### config.mk
export PLATFORM = asap7
export DESIGN_NAME = spi_peripheral_flat
export DESIGN_NICKNAME = d
export VERILOG_FILES = /design/src/rtl/spi_peripheral_pkg.sv /design/src/rtl/spi_peripheral_if.sv /design/src/rtl/spi_sync_edge.sv /design/src/rtl/spi_peripheral.sv /design/src/flat_wrapper.sv
export SDC_FILE = /design/constraint.sdc
export NUM_CORES = 1
export LEC_CHECK = 0
export BUFFER_PORTS_ARGS = -buffer_cell BUFx2_ASAP7_75t_R
export CORE_MARGIN = 0.75
export CORE_UTILIZATION = 63
export CORNER = TC
export CTS_BUF_LIST = BUFx8_ASAP7_75t_R BUFx16f_ASAP7_75t_R
export CTS_CLUSTER_DIAMETER = 30
export DETAILED_ROUTE_END_ITERATION = 8
export PLACE_DENSITY = 0.87
export RECOVER_POWER = 25
export SLEW_MARGIN = 0
export SYNTH_ARGS = -nofsm -noshare
export SYNTH_HDL_FRONTEND = slang
export SYNTH_SLANG_ARGS = --single-unit
### constraint.sdc
# times in ps, capacitances in fF
create_clock -name clk -period 400 [get_ports clk]
set_input_delay 20 -clock clk [delete_from_list [all_inputs] [get_ports clk]]
set_output_delay 20 -clock clk [all_outputs]
set_load 2 [all_outputs]
### src/rtl/spi_peripheral_pkg.sv
// rtl/spi_peripheral_pkg.sv - register map, frame size and FSM state encoding for spi_peripheral
package spi_pkg;

   localparam logic [6:0] ADDR_EN_OUT_LO = 7'h00;
   localparam logic [6:0] ADDR_EN_OUT_HI = 7'h01;
   localparam logic [6:0] ADDR_EN_PWM_LO = 7'h02;
   localparam logic [6:0] ADDR_EN_PWM_HI = 7'h03;
   localparam logic [6:0] ADDR_DUTY      = 7'h04;
   localparam logic [6:0] ADDR_MAX       = ADDR_DUTY;

   localparam int FRAME_BITS = 16;

   typedef enum logic [1:0] {
      ST_IDLE   = 2'd0,
      ST_SHIFT  = 2'd1,
      ST_COMMIT = 2'd2
   } spi_state_e;

endpackage

### src/rtl/spi_peripheral_if.sv
// rtl/spi_peripheral_if.sv - SPI pin bundle with controller and target views
interface spi_peripheral_if;
   logic sclk;
   logic copi;
   logic ncs;
   logic cipo;

   modport master (output sclk, output copi, output ncs, input cipo);
   modport slave  (input sclk, input copi, input ncs, output cipo);
endinterface

### src/rtl/spi_sync_edge.sv
// rtl/spi_sync_edge.sv - multi-flop synchronizer with registered-history rise/fall pulses
module spi_sync_edge #(
   parameter int STAGES = 2
) (
   input  logic clk,
   input  logic rst_n,
   input  logic din,
   output logic level,
   output logic rise,
   output logic fall
);

   logic [STAGES-1:0] sync;
   logic              prev;

   always_ff @(posedge clk or negedge rst_n) begin
      if (!rst_n) begin
         sync <= '0;
         prev <= 1'b0;
      end else begin
         sync <= {sync[STAGES-2:0], din};
         prev <= sync[STAGES-1];
      end
   end

   assign level = sync[STAGES-1];
   assign rise  = level & ~prev;
   assign fall  = ~level & prev;

endmodule

### src/rtl/spi_peripheral.sv
// rtl/spi_peripheral.sv - oversampled SPI target holding the five PWM control registers
// Optional SPI_READBACK_EN builds the cipo output shifter for read frames.
module spi_peripheral
   import spi_pkg::*;
#(
   parameter int SYNC_STAGES = 2
) (
   input  logic             clk,
   input  logic             rst_n,
   spi_peripheral_if.slave  spi,
   output logic [7:0]       en_reg_out_7_0,
   output logic [7:0]       en_reg_out_15_8,
   output logic [7:0]       en_reg_pwm_7_0,
   output logic [7:0]       en_reg_pwm_15_8,
   output logic [7:0]       pwm_duty_cycle
);

   localparam logic [1:0] S_IDLE   = ST_IDLE;
   localparam logic [1:0] S_SHIFT  = ST_SHIFT;
   localparam logic [1:0] S_COMMIT = ST_COMMIT;
   localparam logic [4:0] CNT_FULL = 5'(FRAME_BITS);
   localparam logic [4:0] CNT_SAT  = 5'(FRAME_BITS + 1);

   logic sclk_lvl, sclk_rise, sclk_fall;
   logic copi_lvl, copi_rise, copi_fall;
   logic ncs_lvl, ncs_rise, ncs_fall;

   spi_sync_edge #(.STAGES(SYNC_STAGES)) u_sclk (
      .clk(clk), .rst_n(rst_n), .din(spi.sclk),
      .level(sclk_lvl), .rise(sclk_rise), .fall(sclk_fall)
   );
   spi_sync_edge #(.STAGES(SYNC_STAGES)) u_copi (
      .clk(clk), .rst_n(rst_n), .din(spi.copi),
      .level(copi_lvl), .rise(copi_rise), .fall(copi_fall)
   );
   spi_sync_edge #(.STAGES(SYNC_STAGES)) u_ncs (
      .clk(clk), .rst_n(rst_n), .din(spi.ncs),
      .level(ncs_lvl), .rise(ncs_rise), .fall(ncs_fall)
   );

   logic [1:0]  state;
   logic [4:0]  cnt;
   logic [15:0] shreg;
   logic        frame_ok;

   // Only an exact 16-bit write to a mapped address may touch the registers.
   assign frame_ok = (cnt == CNT_FULL) && shreg[15] && (shreg[14:8] <= ADDR_MAX);

   always_ff @(posedge clk or negedge rst_n) begin
      if (!rst_n) begin
         state           <= S_IDLE;
         cnt             <= 5'd0;
         shreg           <= 16'h0000;
         en_reg_out_7_0  <= 8'h00;
         en_reg_out_15_8 <= 8'h00;
         en_reg_pwm_7_0  <= 8'h00;
         en_reg_pwm_15_8 <= 8'h00;
         pwm_duty_cycle  <= 8'h00;
      end else begin
         case (state)
            S_IDLE: begin
               if (ncs_fall) begin
                  state <= S_SHIFT;
                  cnt   <= 5'd0;
                  shreg <= 16'h0000;
               end
            end
            S_SHIFT: begin
               // A chip-select release wins over an sclk edge seen in the same cycle.
               if (ncs_rise) begin
                  state <= S_COMMIT;
               end else if (sclk_rise) begin
                  shreg <= {shreg[14:0], copi_lvl};
                  if (cnt != CNT_SAT) begin
                     cnt <= cnt + 5'd1;
                  end
               end
            end
            S_COMMIT: begin
               state <= S_IDLE;
               if (frame_ok) begin
                  case (shreg[14:8])
                     ADDR_EN_OUT_LO: en_reg_out_7_0  <= shreg[7:0];
                     ADDR_EN_OUT_HI: en_reg_out_15_8 <= shreg[7:0];
                     ADDR_EN_PWM_LO: en_reg_pwm_7_0  <= shreg[7:0];
                     ADDR_EN_PWM_HI: en_reg_pwm_15_8 <= shreg[7:0];
                     ADDR_DUTY:      pwm_duty_cycle  <= shreg[7:0];
                     default: ;
                  endcase
               end
            end
            default: state <= S_IDLE;
         endcase
      end
   end

`ifdef SPI_READBACK_EN
   logic [7:0] sh_low;
   logic [7:0] rd_mux;
   logic [7:0] out_sh;
   logic       unused_edges;

   assign sh_low       = {shreg[6:0], copi_lvl};
   assign unused_edges = ^{sclk_lvl, copi_rise, copi_fall};

   always_comb begin
      rd_mux = 8'h00;
      case (sh_low[6:0])
         ADDR_EN_OUT_LO: rd_mux = en_reg_out_7_0;
         ADDR_EN_OUT_HI: rd_mux = en_reg_out_15_8;
         ADDR_EN_PWM_LO: rd_mux = en_reg_pwm_7_0;
         ADDR_EN_PWM_HI: rd_mux = en_reg_pwm_15_8;
         ADDR_DUTY:      rd_mux = pwm_duty_cycle;
         default:        rd_mux = 8'h00;
      endcase
   end

   // Load on the 8th rise; the fall right after it is skipped so bit 7 is sampled on rise 9.
   always_ff @(posedge clk or negedge rst_n) begin
      if (!rst_n) begin
         out_sh <= 8'h00;
      end else if (state != S_SHIFT || ncs_rise) begin
         out_sh <= 8'h00;
      end else if (sclk_rise && cnt == 5'd7 && !sh_low[7]) begin
         out_sh <= rd_mux;
      end else if (sclk_fall && cnt >= 5'd9) begin
         out_sh <= {out_sh[6:0], 1'b0};
      end
   end

   assign spi.cipo = out_sh[7] & ~ncs_lvl & (state == S_SHIFT);
`else
   logic unused_edges;

   assign unused_edges = ^{sclk_lvl, sclk_fall, copi_rise, copi_fall, ncs_lvl};
   assign spi.cipo     = 1'b0;
`endif

endmodule
### src/flat_wrapper.sv
// flat-port wrapper written by rule: the top's interface ports become plain ports
module spi_peripheral_flat import spi_pkg::*;
#(
   parameter int SYNC_STAGES = 2
)
  (clk, rst_n, en_reg_out_7_0, en_reg_out_15_8, en_reg_pwm_7_0, en_reg_pwm_15_8, pwm_duty_cycle, spi_sclk, spi_copi, spi_ncs, spi_cipo);
  spi_peripheral_if spi_i ();
  input  logic clk;
  input  logic rst_n;
  output logic [7:0] en_reg_out_7_0;
  output logic [7:0] en_reg_out_15_8;
  output logic [7:0] en_reg_pwm_7_0;
  output logic [7:0] en_reg_pwm_15_8;
  output logic [7:0] pwm_duty_cycle;
  input wire logic [$bits(spi_i.sclk)-1:0] spi_sclk;
  input wire logic [$bits(spi_i.copi)-1:0] spi_copi;
  input wire logic [$bits(spi_i.ncs)-1:0] spi_ncs;
  output wire logic [$bits(spi_i.cipo)-1:0] spi_cipo;
  assign spi_i.sclk = spi_sclk;
  assign spi_i.copi = spi_copi;
  assign spi_i.ncs = spi_ncs;
  assign spi_cipo = spi_i.cipo;
  spi_peripheral #(.SYNC_STAGES(SYNC_STAGES)) u_core (.clk(clk), .rst_n(rst_n), .spi(spi_i), .en_reg_out_7_0(en_reg_out_7_0), .en_reg_out_15_8(en_reg_out_15_8), .en_reg_pwm_7_0(en_reg_pwm_7_0), .en_reg_pwm_15_8(en_reg_pwm_15_8), .pwm_duty_cycle(pwm_duty_cycle));
endmodule
# Word level (Yosys, flattened, before mapping)
# Index checks and enable logic that the tools add are counted.
[word_totals]
output_inout_bits = 41
regBits = 71
[classes]
eq_ne = 13
mux = 12
magnitude_cmp = 1
add_sub_neg = 1
n_reduce_logical = 13
bitwise = 6
[op_table]
columns = ["op", "n"]
rows = [
  ["16-bit two-way mux", 3],
  ["16-bit case mux with 2 select lines", 1],
  ["5-bit two-way mux", 4],
  ["3-bit AND reduction", 5],
  ["7-bit by 2-bit == test with 1-bit output (second input constant)", 2],
  ["5-bit case mux with 2 select lines", 1],
  ["2-bit by 1-bit != test with 1-bit output (second input constant)", 4],
  ["7-bit by 1-bit == test with 1-bit output (second input constant)", 1],
  ["7-bit by 3-bit == test with 1-bit output (second input constant)", 1],
  ["7-bit by 3-bit less-or-equal comparator with 1-bit output (second input constant)", 1],
  ["7-bit zero test", 1],
  ["5-bit by 1-bit adder with 5-bit output (second input constant)", 1],
  ["5-bit == test (second input constant)", 1],
  ["5-bit != test (second input constant)", 1],
  ["5-bit AND reduction", 1],
  ["2-bit two-way mux", 2],
  ["2-bit case mux with 2 select lines", 1],
  ["4-bit AND reduction", 1],
  ["1-bit bitwise AND", 3],
  ["1-bit NOT", 3],
  ["2-bit by 1-bit == test with 1-bit output (second input constant)", 1],
  ["2-bit == test (second input constant)", 1],
  ["1-bit logical AND", 2],
  ["2-bit zero test", 1],
  ["other kinds (3)", 3],
]

# Depth between registers and ports, before layout
[depth]
ltp_word = 5
depth_mapped = 6

# Cells and area by module
# A second synthesis with hierarchy kept.
[unflattened]
hier_cells = 336
hier_area_um2 = 51.001
[modules_own_cells]
columns = ["module", "cells_each", "instances", "seq_area_each_um2", "area_per_inst_um2"]
rows = [
  ["spi_peripheral", 312, 1, 23.882, 46.364],
  ["spi_sync_edge", 8, 3, 1.137, 1.545],
]

# Least setup slack after synthesis
# No wires, ideal clock.
[synth_path]
kind = "register to register"
start = "reg u_core.cnt[3]"
end = "reg u_core.en_reg_pwm_15_8[0]"
path_stages_with_launch = 6
t_arrival_ps = 256.1
slack_ps = 119.2
path_buffers = 0
path_cell_list = "DFFASRHQNx1 INVx1 OR5x1 OR5x2 AND2x2 AOI21x1"
[synth_between]
elab_chain_cells = 4
[synth_rtl]
columns = ["element", "line_no", "text"]
rows = [
  ["start: declaration", "spi_peripheral.sv:42", "logic [4:0] cnt;"],
  ["start signal: assignment", "spi_peripheral.sv:75", "cnt <= cnt + 5'd1;"],
  ["5-bit == test", "spi_peripheral.sv:47", "assign frame_ok = (cnt == CNT_FULL) && shreg[15] && (shreg[14:8] <= ADDR_MAX);"],
  ["1-bit logical AND (2 in series)", "spi_peripheral.sv:47", ""],
  ["3-bit AND reduction (no line)", "-", ""],
  ["end signal: assignment", "spi_peripheral.sv:86", "ADDR_EN_PWM_HI: en_reg_pwm_15_8 <= shreg[7:0];"],
  ["end: declaration", "spi_peripheral.sv:14", "output logic [7:0] en_reg_pwm_15_8,"],
]
# No other way between the ends.
# A chain may end at the register's enable or synchronous reset.

# Worst setup path after layout
[layout_path]
start = "reg u_core.cnt[1]"
end = "reg u_core.en_reg_out_15_8[1]"
[layout_between]
elab_chain_cells = 4
[layout_rtl]
columns = ["element", "line_no", "text"]
rows = [
  ["5-bit == test", "spi_peripheral.sv:47", ""],
  ["1-bit logical AND (2 in series)", "spi_peripheral.sv:47", ""],
  ["3-bit AND reduction (no line)", "-", ""],
  ["end signal: assignment", "spi_peripheral.sv:84", "ADDR_EN_OUT_HI: en_reg_out_15_8 <= shreg[7:0];"],
  ["end: declaration", "spi_peripheral.sv:12", "output logic [7:0] en_reg_out_15_8,"],
]
# No other way between the ends.

==> results by group <==
Power and ir drop
  • Clock power frac: 0.497
  • Switching Share: 0.316
  • Internal power: 234 uW
  • Peak supply drop: 2.34 mV
  • Sequential power share: 0.409
  • Psw: 108 uW
  • Combinational cell fraction of total power: 0.094
  • Power Density: 6030 nW/um^2
  • Pleak: 0.0417 uW

Detailed routing
  • 1st-iter DRT viols: 65
  • DR pass1 iterations: 3
  • Antenna Nets Post-Route: 0
  • Via count: 2995
  • Routed len/inst: 1.61 um
  • Post-Route WL: 788 um
  • Vias per cell: 6.11
  • DRC errors left: 0

Yosys
  • Synth Instances: 307
  • Synthesis Warnings: 1
  • Cell variety after synth: 27
  • Seq/Total Area, Yosys: 0.562
  • Post-Syn Area: 47.9 um^2
  • FF+latch count, synth: 71
  • Average size of a mapped cell: 0.156 um^2

Die
  • I/O pins: 46
  • Core ar.: 75.1 um^2
  • Initial Util: 0.637
  • Die width: 10.2 um
  • Rows: 32
  • Die ar.: 104 um^2
  • Die H: 10.2 um

Timing
  • Max transition margin: 0.426
  • Final setup viols: 0
  • Min cycle time layout: 299 ps
  • Clock skew: 3.31 ps
  • Setup TNS: 0 ps
  • Worst Tran Pin Value: 184 ps
  • Max Clk Rate: 3340 MHz
  • Final Cycle Share: 0.749
  • RSZ-0062 raised after global routing: false
  • Final hold violation count: 0
  • Max-slew violation total from the final report: 0

Global routing
  • Vias in the first global route: 2768
  • First-pass GRT wire length: 1290 um
  • Largest net degree at the start of global routing: 42
  • Total track usage: 0.101
  • Final global-route overflow total: 0

Clocking
  • CTS buffer count: 9
  • Clock sink count: 71
  • CTS Buffer Depth: 2
  • Clock Pin Slew Worst Setup and Hold Paths: 15 ps
  • H-tree levels: 3
  • Cts hold-fix bufs: 7
  • Root Buffer: BUFx8
  • CTS tree: done
  • Insertion delay to the later sink of the worst-skew pair: 53 ps
  • Resize count post-CTS: 0
  • Post-CTS setup repair buffer count: 0

Worst setup path
  • Crit path required time: 432 ps
  • Crit-path max cell delay: 79 ps
  • Critical Path Sink Type: register
  • Critical path arrival: 332 ps
  • CP max FO: 8
  • Critical path type: register to register
  • CP delay by family, top: simple AND/OR/NAND/NOR gates
  • Chain of cells forming the critical path: NAND2x1 > OR5x1 > OR5x2 > AND2x2 > AOI21x1
  • Worst path slowest cell: DFFASRHQNx1
  • CP bufs+invs: 0
  • Crit start category: register

Final layout
  • Area grow syn2layout: 18.7%
  • Fraction of layout cells with a size suffix above 1: 0.286
  • Util after Layout: 0.756
  • Final nets: 426
  • Antenna diodes: 0
  • Most frequent cells in the layout: DFFASRHQNx1 (71), TIEHIx1 (71), INVx1 (56), BUFx2 (52), AND2x2 (43)

Outcome
  • Status: completed

Placed design
  • Port bufs: 44
  • GPL Wtd Cong: 0.537
  • DP HPWL: 559 um

Hold path
  • Worst min path class: input port to async pin

Run
  • Maxcap violations: 0
==> worst paths after layout <==
check,startpoint,to,slack [ps],depth (start not counted)
setup / recovery,u_core.cnt[1],u_core.en_reg_out_15_8[1],101,5
hold / removal,rst_n,u_core.en_reg_pwm_7_0[5],2,2
setup reg to reg,u_core.cnt[1],u_core.en_reg_out_15_8[1],101,5
hold reg to reg,u_core.u_sclk.sync[0],u_core.u_sclk.sync[1],48,1
max in group asynchronous,rst_n,u_core.pwm_duty_cycle[6],255,3
min in group clk,spi_copi,u_core.u_copi.sync[0],2,3
==> state kept, by name, indices dropped and copies added, names as in the netlist <==
register,cells
u_core.shreg,16
u_core.en_reg_pwm_15_8,8
u_core.cnt,5
u_core.pwm_duty_cycle,8
u_core.u_sclk.sync,2
u_core.u_ncs.sync,2
u_core.en_reg_out_15_8,8
u_core.u_copi.sync,2
u_core.state,2
u_core.en_reg_pwm_7_0,8
u_core.u_sclk.prev,1
u_core.u_ncs.prev,1
u_core.en_reg_out_7_0,8
==> per-stage QoR <==
step                instances  setup slack [ps]  hold slack (ps)  cell area [um^2]  power, uW
floorplan                 377               119            -1.16              50.9        169
CTS                       490               101             1.39              56.9        343
global placement          467               101             25.5              54.2        173
global route              490              90.8             1.20              56.8        353
detailed placement        467              99.0             25.5              54.2        174
finish                    490               101             1.74              56.8        343
==> synth_stat cells, drive strengths merged <==
cell type   n  share of area
NOR2        2         0.0037
TIELO       1        0.00091
TIEHI       1        0.00091
AOI21      41           0.10
OA21        2         0.0043
AND3        5         0.0091
AND2       43          0.079
MAJ         1         0.0027
OR5         6          0.016
OR3        21          0.038
OAI21      21          0.051
NAND3       1         0.0034
INV        55          0.051
OR2         1         0.0024
DFFASRHQN  71           0.56
NAND2       4         0.0073
NOR3        1         0.0034
OR4         5          0.011
AO21        2         0.0037
OA211       1         0.0024
AND4        2         0.0049
BUF        20          0.043
==> per-layer routing <==
layer,vias to the layer above,wire [um],track usage
M7,-,0,0
M6,0,0,0
M5,0,29,0.0338
M4,35,73,0.0289
M3,172,421,0.213
M2,1656,263,0.223
M1,1132,-,-
==> power by group through the flow <==
stage | registers [uW] | logic (uW) | clock network [uW]
CTS | 140 | 32.2 | 171
global placement | 143 | 30.5 | 0
global route | 141 | 34.4 | 178
floorplan | 138 | 31.9 | 0
detailed placement | 143 | 30.9 | 0
finish | 140 | 32.3 | 170
==> cells by family after synthesis <==
family,after synthesis,share of synthesized area
other,2,0.00183
AO/OA/AOI/OAI,67,0.161
AND/OR/NAND/NOR,91,0.178
adder cells (fa/ha/maj),1,0.00274
flip-flops,71,0.562
buffers and inverters,75,0.0938
==> area by class of cell <==
cell class | count | area, um^2
fill | 370 | 18.3
tap | 64 | 1.87
inverter | 55 | 2.42
clock buffer | 11 | 1.92
tie | 72 | 3.15
clock inverter | 5 | 0.292
sequential | 71 | 26.9
multi-input combinational | 159 | 16.4
timing repair buffer | 53 | 3.88
No activity file was read; power rests on OpenSTA's default activity.
